<file path="config.mk">
export PLATFORM = asap7
export DESIGN_NAME = decoder_4_16_flat
export DESIGN_NICKNAME = d
export VERILOG_FILES = /design/src/rtl/decoder_4_16_pkg.sv /design/src/rtl/decoder_4_16_if.sv /design/src/rtl/decoder_4_16_skid_buf_2.sv /design/src/rtl/decoder_4_16.sv /design/src/flat_wrapper.sv
export SDC_FILE = /design/constraint.sdc
export NUM_CORES = 1
export LEC_CHECK = 0
export BUFFER_PORTS_ARGS = -buffer_cell BUFx2_ASAP7_75t_R
export CAP_MARGIN = 10
export CORE_ASPECT_RATIO = 0.9
export CORE_MARGIN = 1
export CORE_UTILIZATION = 50
export CORNER = TC
export DETAILED_ROUTE_END_ITERATION = 6
export PLACE_DENSITY = 0.73
export SLEW_MARGIN = 20
export SYNTH_ARGS = -nofsm -noshare
export SYNTH_HDL_FRONTEND = slang
export SYNTH_SLANG_ARGS = --single-unit
</file>
<file path="constraint.sdc">
# times in ps, capacitances in fF
create_clock -name clk -period 290 [get_ports clk]
set_input_delay 14.5 -clock clk [delete_from_list [all_inputs] [get_ports clk]]
set_output_delay 14.5 -clock clk [all_outputs]
set_load 2 [all_outputs]
</file>
<file path="src/rtl/decoder_4_16_pkg.sv">
// decoder_4_16_pkg: shared widths and the index-to-one-hot decode function
package decoder_4_16_pkg;
    localparam int SEL_W = 16;
    localparam int IDX_W = 5;
    localparam logic [IDX_W-1:0] IDX_NONE = IDX_W'(SEL_W);
    typedef struct packed {
        logic             bad;
        logic             none;
        logic [SEL_W-1:0] sel;
    } dec_t;
    function automatic dec_t decode(input logic [IDX_W-1:0] idx);
        return '{bad: idx > IDX_NONE, none: idx == IDX_NONE,
                 sel: idx < IDX_NONE ? SEL_W'(1) << idx[IDX_W-2:0] : '0};
    endfunction
endpackage

</file>
<file path="src/rtl/decoder_4_16_if.sv">
// decoder_4_16_if: index input, one-hot output and error signals of the decoder
interface decoder_4_16_if #(
    parameter int SEL_W = decoder_4_16_pkg::SEL_W,
    parameter int IDX_W = decoder_4_16_pkg::IDX_W
);
    logic [IDX_W-1:0] in_idx;
    logic             in_valid;
    logic             in_ready;
    logic [SEL_W-1:0] out_select;
    logic             out_none;
    logic             out_valid;
    logic             out_ready;
    logic             err;
    logic [IDX_W-1:0] err_idx;
    logic             err_clr;
    modport master (output in_idx, in_valid, out_ready, err_clr,
                    input  in_ready, out_select, out_none, out_valid, err, err_idx);
    modport slave  (input  in_idx, in_valid, out_ready, err_clr,
                    output in_ready, out_select, out_none, out_valid, err, err_idx);
endinterface

</file>
<file path="src/rtl/decoder_4_16_skid_buf_2.sv">
// skid_buf_2: two-entry valid/ready skid buffer, output register O backed by skid register S
module skid_buf_2 #(
    parameter int W = 17
) (
    input  logic         clk,
    input  logic         rst_n,
    input  logic [W-1:0] in_data_i,
    input  logic         in_valid_i,
    output logic         in_ready_o,
    output logic [W-1:0] out_data_o,
    output logic         out_valid_o,
    input  logic         out_ready_i
);
    logic [W-1:0] o_q, o_d, s_q, s_d;
    logic         o_v_q, o_v_d, s_v_q, s_v_d;
    logic         push, pop, o_load, s_load;
    assign in_ready_o  = !s_v_q;
    assign out_data_o  = o_q;
    assign out_valid_o = o_v_q;
    always_comb begin
        pop    = o_v_q && out_ready_i;
        push   = in_valid_i && !s_v_q;
        o_load = push && (!o_v_q || pop);
        s_load = push && o_v_q && !pop;
        o_d    = (s_v_q && pop) ? s_q : o_load ? in_data_i : o_q;
        o_v_d  = pop ? (s_v_q || push) : (o_v_q || push);
        s_d    = s_load ? in_data_i : s_q;
        s_v_d  = s_v_q ? !pop : s_load;
    end
    always_ff @(posedge clk or negedge rst_n) begin
        if (!rst_n) begin
            o_q   <= '0;
            o_v_q <= 1'b0;
            s_q   <= '0;
            s_v_q <= 1'b0;
        end else begin
            o_q   <= o_d;
            o_v_q <= o_v_d;
            s_q   <= s_d;
            s_v_q <= s_v_d;
        end
    end
endmodule

</file>
<file path="src/rtl/decoder_4_16.sv">
// decoder_4_16: registered index-to-one-hot decoder with skid buffering and sticky range error
module decoder_4_16 #(
    parameter int SEL_W = decoder_4_16_pkg::SEL_W,
    parameter int IDX_W = decoder_4_16_pkg::IDX_W
) (
    input logic           clk,
    input logic           rst_n,
    decoder_4_16_if.slave bus
);
    decoder_4_16_pkg::dec_t d;
    logic                   acc_bad, err_q, err_d;
    logic [IDX_W-1:0]       err_idx_q, err_idx_d;
    assign d = decoder_4_16_pkg::decode(bus.in_idx);
    // out-of-range indices are accepted but never reach the buffer
    skid_buf_2 #(.W(SEL_W + 1)) u_skid (
        .clk         (clk),
        .rst_n       (rst_n),
        .in_data_i   ({d.none, d.sel}),
        .in_valid_i  (bus.in_valid && !d.bad),
        .in_ready_o  (bus.in_ready),
        .out_data_o  ({bus.out_none, bus.out_select}),
        .out_valid_o (bus.out_valid),
        .out_ready_i (bus.out_ready)
    );
    always_comb begin
        acc_bad   = bus.in_valid && bus.in_ready && d.bad;
        err_d     = acc_bad ? 1'b1 : bus.err_clr ? 1'b0 : err_q;
        err_idx_d = (acc_bad && (!err_q || bus.err_clr)) ? bus.in_idx :
                    bus.err_clr ? '0 : err_idx_q;
    end
    always_ff @(posedge clk or negedge rst_n) begin
        if (!rst_n) begin
            err_q     <= 1'b0;
            err_idx_q <= '0;
        end else begin
            err_q     <= err_d;
            err_idx_q <= err_idx_d;
        end
    end
    assign bus.err     = err_q;
    assign bus.err_idx = err_idx_q;
endmodule
</file>
<file path="src/flat_wrapper.sv">
// flat-port wrapper written by rule: the top's interface ports become plain ports
module decoder_4_16_flat 
#(
    parameter int SEL_W = decoder_4_16_pkg::SEL_W,
    parameter int IDX_W = decoder_4_16_pkg::IDX_W
)
  (clk, rst_n, bus_in_idx, bus_in_valid, bus_out_ready, bus_err_clr, bus_in_ready, bus_out_select, bus_out_none, bus_out_valid, bus_err, bus_err_idx);
  decoder_4_16_if #(.SEL_W(SEL_W), .IDX_W(IDX_W)) bus_i ();
  input logic clk;
  input logic rst_n;
  input wire logic [$bits(bus_i.in_idx)-1:0] bus_in_idx;
  input wire logic [$bits(bus_i.in_valid)-1:0] bus_in_valid;
  input wire logic [$bits(bus_i.out_ready)-1:0] bus_out_ready;
  input wire logic [$bits(bus_i.err_clr)-1:0] bus_err_clr;
  output wire logic [$bits(bus_i.in_ready)-1:0] bus_in_ready;
  output wire logic [$bits(bus_i.out_select)-1:0] bus_out_select;
  output wire logic [$bits(bus_i.out_none)-1:0] bus_out_none;
  output wire logic [$bits(bus_i.out_valid)-1:0] bus_out_valid;
  output wire logic [$bits(bus_i.err)-1:0] bus_err;
  output wire logic [$bits(bus_i.err_idx)-1:0] bus_err_idx;
  assign bus_i.in_idx = bus_in_idx;
  assign bus_i.in_valid = bus_in_valid;
  assign bus_i.out_ready = bus_out_ready;
  assign bus_i.err_clr = bus_err_clr;
  assign bus_in_ready = bus_i.in_ready;
  assign bus_out_select = bus_i.out_select;
  assign bus_out_none = bus_i.out_none;
  assign bus_out_valid = bus_i.out_valid;
  assign bus_err = bus_i.err;
  assign bus_err_idx = bus_i.err_idx;
  decoder_4_16 #(.SEL_W(SEL_W), .IDX_W(IDX_W)) u_core (.clk(clk), .rst_n(rst_n), .bus(bus_i));
endmodule
</file>
==> results of run 1 <==
[final timing paths]
kind | startpoint | to | slack, ps | depth (start not counted)
worst max-delay path | u_core.u_skid.out_valid_o | u_core.u_skid.out_data_o[1] | 26 | 5
worst min-delay path | rst_n | u_core.bus.err_idx[4] | 4 | 2
worst max register to register | u_core.u_skid.out_valid_o | u_core.u_skid.out_data_o[1] | 26 | 5
worst min register to register | u_core.u_skid.s_q[2] | u_core.u_skid.s_q[2] | 54 | 1
max in group asynchronous | rst_n | u_core.u_skid.s_q[13] | 246 | 2
min in group clk | bus_out_ready | u_core.u_skid.out_valid_o | 4 | 4
[through the flow]
stage               setup WS [ps]  total power [mW]  util (%)  hold WS [ps]
CTS                          27.9             0.594      64.2          2.93
global placement             28.2             0.489      61.5          48.4
detailed placement           24.6             0.492      61.5          49.5
floorplan                    9.42             0.434         -         -6.66
finish                       26.2             0.592      64.2          4.01
global route                 19.3             0.614      64.2          3.31
[cell families (layout without fill, tap and decap cells)]
family / Yosys count / count (layout) / share of synthesized area, %
AO/OA/AOI/OAI: 76 / 76 / 23.8
buffers and inverters: 54 / 107 / 8.61
flip-flops: 42 / 42 / 50.8
other: 1 / 42 / 0.140
AND/OR/NAND/NOR: 58 / 58 / 16.6
[flip-flops by register name, summed over array words and instances, names as in the netlist]
signal / cells
u_core.bus.err: 1
u_core.u_skid.s_q: 17
u_core.u_skid.s_v_q: 1
u_core.bus.err_idx: 5
u_core.u_skid.out_data_o: 17
u_core.u_skid.out_valid_o: 1
[routing by layer]
layer  vias up  wire (µm)
M1         904          -
M2        1248        231
M5           0         12
M7           -          0
M6           0          0
M4          21         51
M3         136        280
[placed cells by master (no fill, tap or decap), types with 6 or more instances in the layout]
cell type,Yosys,routed
AND2x2,8,8
AND3x1,16,16
AO21x1,36,36
AOI21x1,7,7
BUFx2,7,50
BUFx3,3,10
DFFASRHQNx1,42,42
INVx1,44,44
NAND2x1,6,6
NOR2x1,10,10
OA21x2,24,24
OR3x1,8,8
TIEHIx1,1,42
[power by group through the flow]
| stage | clock network [mW] | logic (mW) | registers, mW |
|---|---|---|---|
| CTS | 0.105 | 0.220 | 0.269 |
| detailed placement | 0 | 0.217 | 0.275 |
| floorplan | 0 | 0.163 | 0.270 |
| global route | 0.109 | 0.232 | 0.272 |
| finish | 0.104 | 0.219 | 0.269 |
| global placement | 0 | 0.216 | 0.273 |
[final cells by class]
type	count	area, µm²	share of cell area (%)
Sequential cell	42	15.9	40.9
Multi-Input combinational cell	134	12.7	32.5
Timing Repair Buffer	55	4.16	10.7
Inverter	44	1.92	4.94
Tie cell	42	1.84	4.72
Tap cell	54	1.57	4.04
Clock buffer	7	0.773	1.99
Clock inverter	1	0.0729	0.187
==> reports/qor.yml, run 1 <==
run_status:
  status: "finished, final reports clean"
global_route:
  grt_max_degree: 43
  grt_pass1_wl_um: 998
  grt_pass1_vias: 2177
  busiest_layer: "M2"
  grtUsagem4_pct: 2.47
  track_usage_pct: 7.86
  m2_usage_pct: 17.9
  grt_overflow: 0
  m3_usage_pct: 16.1
place:
  placed_area_um2: 37.3
  place_congestion: 0.527
  portBuffers: 34
  dp_cells: 360
  hpwl_um: 410
worst_setup_path:
  critPathRequiredTime_ps: 327
  path_cells: "INVx1, AND3x1, OR4x1, OA211x2, AOI21x1"
  end_kind: "flop"
  crit_path_max_fanout: 9
  crit_family: "simple AND/OR/NAND/NOR gates"
  max_stage_delay_ps: 82
  crit_path_start_kind: "flop"
  critPathBufInv: 1
  worst-setup-path-type: "flop to flop"
  slowest_stage: "DFFASRHQNx1"
  worstPathArrival_ps: 301
sta:
  slew_headroom_pct: 43.1
  clock_skew_ps: 5.25
  finalHoldViolations: 0
  grt_setup_unrepaired: "no"
  fin_crit_ps: 264
  fmax_mhz: 3790
  setup_viol: 0
  final_max_slew_viol_count: 0
  worst_pin_slew_ps: 182
  finalSetupTns_ps: 0
  timing.final.crit_share_pct: 91.0
die:
  core_um2: 60.6
  dieHeight_um: 9.51
  start_util_pct: 51.7
  fp.dieW_um: 10.3
  rows: 27
  ios: 35
  dieArea_um2: 98.4
final_layout:
  drive_gt1_share_pct: 31.1
  n_antenna_cell: 0
  finalNonFillerCells: 379
  fillers: 352
  areaGrowthSynthToFinish_pct: 24.2
  fin_area_um2: 38.9
  final_nets: 334
routing:
  vias: 2309
  drt_iter0_drc: 24
  via_per_inst: 6.09
  drc_errors: 0
  wl_per_cell_um: 1.52
  ant_nets: 0
  drt_first_pass_iters: 4
  drt-total-wl_um: 576
clock_tree:
  post_cts_hold_buffer_count: 11
  cts_tree: "done"
  htreeDepth: 2
  cts-root-buf: "BUFx2"
  cts_setup_buffers: 0
  clk_latency_ps: 55
  cts_buffers: 5
  clkTransAtPathRegs_ps: 38
  cts_sinks: 42
  cts.repair.resized: 0
  clockBufferDepth: 2
power:
  sequentialPowerShare_pct: 45.4
  power-per-cell-area_nw_per_um2: 15200
  max-vdd-ir-drop_mv: 3.19
  clockPowerShare_pct: 17.6
  pwr-share-comb_pct: 37.0
  p_int_mw: 0.385
  p_sw_mw: 0.207
  swShare_pct: 35.0
  p_leak_nw: 27.6
yosys:
  async_flop_share_pct: 100
  synthFlopType: "DFFASRHQNx1"
  synth_top_area_share_pct: 50.8
  syn_area_um2: 31.3
  ys_warn_count: 1
  yosys-top-cells-area: "DFFASRHQNx1 51%, AO21x1 10%, OA21x2 7.8%"
  yosysMostFrequentCell: "INVx1"
  synth_top_area_cell: "DFFASRHQNx1"
  synthTopCellsByCount: "44 x INVx1, 42 x DFFASRHQNx1, 36 x AO21x1, 24 x OA21x2, 16 x AND3x1"
  ys_ff_latch: 42
  ys_types: 18
  synth_cells: 231
  seq_area_frac_synth_pct: 50.8
  synth_area_per_cell_um2: 0.136
hold_path:
  worstHoldPathType: "input pin to asynchronous set/reset pin"
flow_run:
  drv_cap: 0
(Power assumes the default switching activity.)
==> inputs of run 2 (changes only) <==
--- a/config.mk
+++ b/config.mk
@@ -5,14 +5,15 @@
 export SDC_FILE = /design/constraint.sdc
 export NUM_CORES = 1
 export LEC_CHECK = 0
-export BUFFER_PORTS_ARGS = -buffer_cell BUFx2_ASAP7_75t_R
 export CAP_MARGIN = 10
 export CORE_ASPECT_RATIO = 0.9
 export CORE_MARGIN = 1
 export CORE_UTILIZATION = 50
 export CORNER = TC
 export DETAILED_ROUTE_END_ITERATION = 6
-export PLACE_DENSITY = 0.73
+export DONT_BUFFER_PORTS = 1
+export PLACE_DENSITY = 0.68
+export RECOVER_POWER = 50
 export SLEW_MARGIN = 20
 export SYNTH_ARGS = -nofsm -noshare
 export SYNTH_HDL_FRONTEND = slang
==> reports/qor.yml, run 2 (same netlist as run 1, synthesis figures left out) <==
run_status:
  status: "finished, final reports clean"
worst_setup_path:
  r2r_cells: 8
  path_cells: "NAND2x1, AO21x1, OR3x1, BUFx6f, OR3x1, BUFx2, OAI21x1, BUFx2"
  slowest_stage: "DFFASRHQNx1"
  crit_family: "simple AND/OR/NAND/NOR gates"
  crit_path_max_fanout: 20
  end_kind: "flop"
  cp-startpoint: "u_core.u_skid.s_v_q"
  max_stage_delay_ps: 70
  worstSetupEndpoint: "u_core.u_skid.s_q[0]"
  r2r_slack_ps: 10
  worstReg2RegStart: "u_core.u_skid.s_v_q"
  worst-path-stages: 8
  regToRegEndpoint: "u_core.u_skid.s_q[0]"
  worstPathArrival_ps: 321
  crit_path_start_kind: "flop"
  critPathBufInv: 3
  worst-setup-path-type: "flop to flop"
  critPathRequiredTime_ps: 330
power:
  pwr-share-comb_pct: 35.1
  p_leak_nw: 25.6
  sequentialPowerShare_pct: 46.6
  p_sw_mw: 0.205
  swShare_pct: 35.6
  finalPower_mw: 0.577
  clockPowerShare_pct: 18.4
  p_int_mw: 0.372
  max-vdd-ir-drop_mv: 3.59
  power-per-cell-area_nw_per_um2: 15400
sta:
  finalSetupTns_ps: 0
  finalHoldViolations: 0
  timing.final.crit_share_pct: 96.7
  fin_crit_ps: 280
  final_max_slew_viol_count: 0
  clock_skew_ps: 5.60
  grt_setup_unrepaired: "no"
  setup_ws_ps: 9.68
  setup_viol: 0
  fmax_mhz: 3570
  worst_pin_slew_ps: 186
  slew_headroom_pct: 41.9
flow_run:
  drv_cap: 0
final_layout:
  fillers: 360
  areaGrowthSynthToFinish_pct: 19.4
  final_common_cell: "INVx1"
  layout_common_cells: "44 x INVx1, 42 x DFFASRHQNx1, 42 x TIEHIx1, 36 x AO21x1, 33 x BUFx2"
  seqCellArea_um2: 15.9
  n_antenna_cell: 0
  final_nets: 313
  multi_input_area_um2: 12.7
  drive_gt1_share_pct: 26.3
global_route:
  grt_pass1_vias: 2042
  grt_overflow: 0
  grt_pass1_wl_um: 994
  track_usage_pct: 7.94
  grt_max_degree: 43
routing:
  drt-total-wl_um: 607
  vias: 2219
  drc_errors: 0
  drt_first_pass_iters: 4
  drt_iter0_drc: 56
  via_per_inst: 6.20
  wl_per_cell_um: 1.70
  route.m3.wl_um: 289
  wl_m2_um: 250
  ant_nets: 0
  dr_wl_m4_um: 51
die:
  fp.dieW_um: 10.3
  rows: 27
  core_um2: 60.6
  ios: 35
  start_util_pct: 51.7
  dieArea_um2: 98.4
  dieHeight_um: 9.51
clock_tree:
  clk_latency_ps: 55
  post_cts_hold_buffer_count: 28
  cts_sinks: 42
  cts.repair.resized: 0
  htreeDepth: 2
  cts_setup_buffers: 0
  clkTransAtPathRegs_ps: 40
  cts_buffers: 5
  cts-root-buf: "BUFx2"
  cts_tree: "done"
  clockBufferDepth: 2
place:
  portBuffers: 0
  place_congestion: 0.512
  dpl_worst_slack_ps: 25.2
  hpwl_um: 404
hold_path:
  worstHoldPathType: "input pin to asynchronous set/reset pin"
## run 2: routing by layer
layer,track usage [%],vias to the layer above,share of wire (%)
M7,0,-,0
M1,-,862,-
M5,2.11,0,2.8
M4,2.71,20,8.4
M6,0,0,0
M2,18.3,1232,41
M3,15.7,105,48
## run 2: power by group through the flow
| stage | logic [mW] | clock network, mW | registers (mW) |
|---|---|---|---|
| after detailed placement | 0.183 | 0 | 0.274 |
| after global placement | 0.181 | 0 | 0.273 |
| after global routing | 0.214 | 0.111 | 0.272 |
| after CTS | 0.203 | 0.106 | 0.269 |
| after floorplan | 0.163 | 0 | 0.270 |
| final | 0.202 | 0.106 | 0.269 |
## run 2: worst min path at each step
| stage | start | to | slack, ps | cells after the start |
|---|---|---|---|---|
| final | rst_n | u_core.bus.err_idx[1] | 1 | 2 |
| after global routing | bus_in_idx[2] | u_core.u_skid.s_q[4] | 1 | 3 |
| after CTS | bus_in_idx[2] | u_core.u_skid.s_q[4] | 0.7 | 3 |
| after detailed placement | rst_n | u_core.bus.err_idx[0] | -6 | 0 |
| after global placement | rst_n | u_core.bus.err_idx[1] | -6 | 0 |
| after floorplan | rst_n | u_core.bus.err | -7 | 0 |
## run 2: through the flow
step,util [%],area (µm²),instances,hold WS (ps)
after floorplan,-,33.1,272,-6.66
after global placement,56.9,34.5,322,-6.01
after detailed placement,56.9,34.5,322,-6.06
after CTS,61.7,37.4,358,0.690
after global routing,61.7,37.4,358,1.47
final,61.7,37.4,358,1.25
## run 2: area by class of cell
cell class / instances / area share (%)
Clock buffer: 7 / 2.07
Clock inverter: 1 / 0.195
Tie cell: 42 / 4.91
Tap cell: 54 / 4.21
Inverter: 44 / 5.15
Multi-Input combinational cell: 134 / 33.9
Timing Repair Buffer: 34 / 7.02
Sequential cell: 42 / 42.6
==> inputs of run 3 (changes only) <==
==> constraint.sdc (replaced) <==
# times in ps, capacitances in fF
create_clock -name clk -period 290 [get_ports clk]
set_input_delay 29 -clock clk [delete_from_list [all_inputs] [get_ports clk]]
set_output_delay 29 -clock clk [all_outputs]
set_load 2 [all_outputs]
==> reports/qor.yml, run 3 (same netlist as run 1, synthesis figures left out) <==
final_layout:
  multi_input_area_um2: 12.7
  seqCellArea_um2: 15.9
  drive_gt1_share_pct: 23.3
  final_common_cell: "INVx1"
  areaGrowthSynthToFinish_pct: 16.5
  final_nets: 301
  n_antenna_cell: 0
  layout_common_cells: "44 x INVx1, 42 x DFFASRHQNx1, 42 x TIEHIx1, 36 x AO21x1, 24 x OA21x2"
  fillers: 335
die:
  dieArea_um2: 98.4
  start_util_pct: 51.7
  rows: 27
  ios: 35
  core_um2: 60.6
  fp.dieW_um: 10.3
  dieHeight_um: 9.51
routing:
  vias: 2169
  drt_iter0_drc: 63
  drt-total-wl_um: 584
  route.m3.wl_um: 266
  via_per_inst: 6.27
  drt_first_pass_iters: 4
  wl_m2_um: 242
  dr_wl_m4_um: 58
  drc_errors: 0
  wl_per_cell_um: 1.69
  ant_nets: 0
clock_tree:
  clockBufferDepth: 2
  htreeDepth: 2
  clkTransAtPathRegs_ps: 38
  clk_latency_ps: 54
  cts_sinks: 42
  cts_buffers: 5
  cts-root-buf: "BUFx2"
  cts_tree: "done"
run_status:
  status: "finished, final reports clean"
place:
  hpwl_um: 400
  place_congestion: 0.510
  dpl_worst_slack_ps: 13.5
  portBuffers: 0
sta:
  whs_ps: 0.344
  slew_headroom_pct: 41.4
  fmax_mhz: 3690
  worst_pin_slew_ps: 188
  setup_viol: 0
  clock_skew_ps: 5.57
  finalHoldViolations: 0
  setup_ws_ps: 19.3
  timing.final.crit_share_pct: 93.4
  grt_setup_unrepaired: "no"
  fin_crit_ps: 271
  final_max_slew_viol_count: 0
  finalSetupTns_ps: 0
worst_setup_path:
  critPathRequiredTime_ps: 327
  max_stage_delay_ps: 70
  end_kind: "flop"
  slowest_stage: "DFFASRHQNx1"
  crit_path_start_kind: "flop"
  crit_path_max_fanout: 14
  worstPathArrival_ps: 307
  path_cells: "NAND2x1, AO21x1, OR3x1, INVx1, OA21x2"
  worst-setup-path-type: "flop to flop"
power:
  finalPower_mw: 0.563
  p_leak_nw: 24.5
  power-per-cell-area_nw_per_um2: 15400
  max-vdd-ir-drop_mv: 3.23
global_route:
  grt_overflow: 0
  grt_pass1_vias: 2006
  grt_pass1_wl_um: 971
  grt_max_degree: 43
  track_usage_pct: 7.72
flow_run:
  drv_cap: 0
hold_path:
  worstHoldPathType: "input pin to asynchronous set/reset pin"
-- run 3: cell types whose count changed in the layout (fill, tap and decap cells not counted), sizes merged --
cell	previous run	this run
BUF	41	30
INV	45	44
-- run 3: metal layers --
metal	GRT usage (%)	vias to the layer above	share of wire, %
M1	-	838	-
M2	17.8	1194	41
M3	15.1	118	46
M4	2.95	19	9.9
M5	1.93	0	2.7
M6	0	0	0
M7	0	-	0
-- run 3: path summary, 6_finish.rpt --
check / from / end / slack, ps / cells past startpoint
worst max-delay path: u_core.u_skid.s_v_q / u_core.u_skid.s_q[13] / 19 / 5
worst min-delay path: rst_n / u_core.u_skid.out_data_o[16] / 0.3 / 1
worst max register to register: u_core.u_skid.s_v_q / u_core.u_skid.s_q[13] / 19 / 5
worst min register to register: u_core.u_skid.s_q[2] / u_core.u_skid.s_q[2] / 53 / 1
max in group asynchronous: rst_n / u_core.u_skid.s_q[11] / 244 / 1
min in group clk: bus_err_clr / u_core.bus.err_idx[4] / 0.5 / 2
-- run 3: timing repair --
action | CTS | global route
gates resized for setup | 0 | 0
hold buffers | 16 | 0
setup buffers | 0 | 0
hold endpoints to repair | 61 | 0
-- run 3: final cells by class --
class | instances | area share (%)
clock buffer | 8 | 2.24
inverter | 44 | 5.27
multi-input combinational | 134 | 34.7
sequential | 42 | 43.6
tap | 54 | 4.31
tie | 42 | 5.03
timing repair buffer | 22 | 4.79
-- run 3: where the power goes --
part | switching, mW | leakage (nW) | internal, mW
Sequential | 0.0376 | 6.83 | 0.231
Combinational | 0.106 | 16.7 | 0.0876
Clock | 0.0538 | 0.955 | 0.0469
-- run 3: worst max-delay path: cells and delay by family, from the launching register on --
kind	cells	cell delay [ps]
DFF	1	70
and+or+nand+nor	2	50
buffers and inverters	1	58
AOI/OAI and AO/OA	2	72
-- run 3: metrics by stage --
step	std cells	util [%]	area [µm²]
3_3_place_gp	322	56.9	34.5
6_report	346	60.2	36.5
2_1_floorplan	272	-	33.1
4_1_cts	346	60.2	36.5
3_5_place_dp	322	56.9	34.5
5_1_grt	346	60.2	36.5
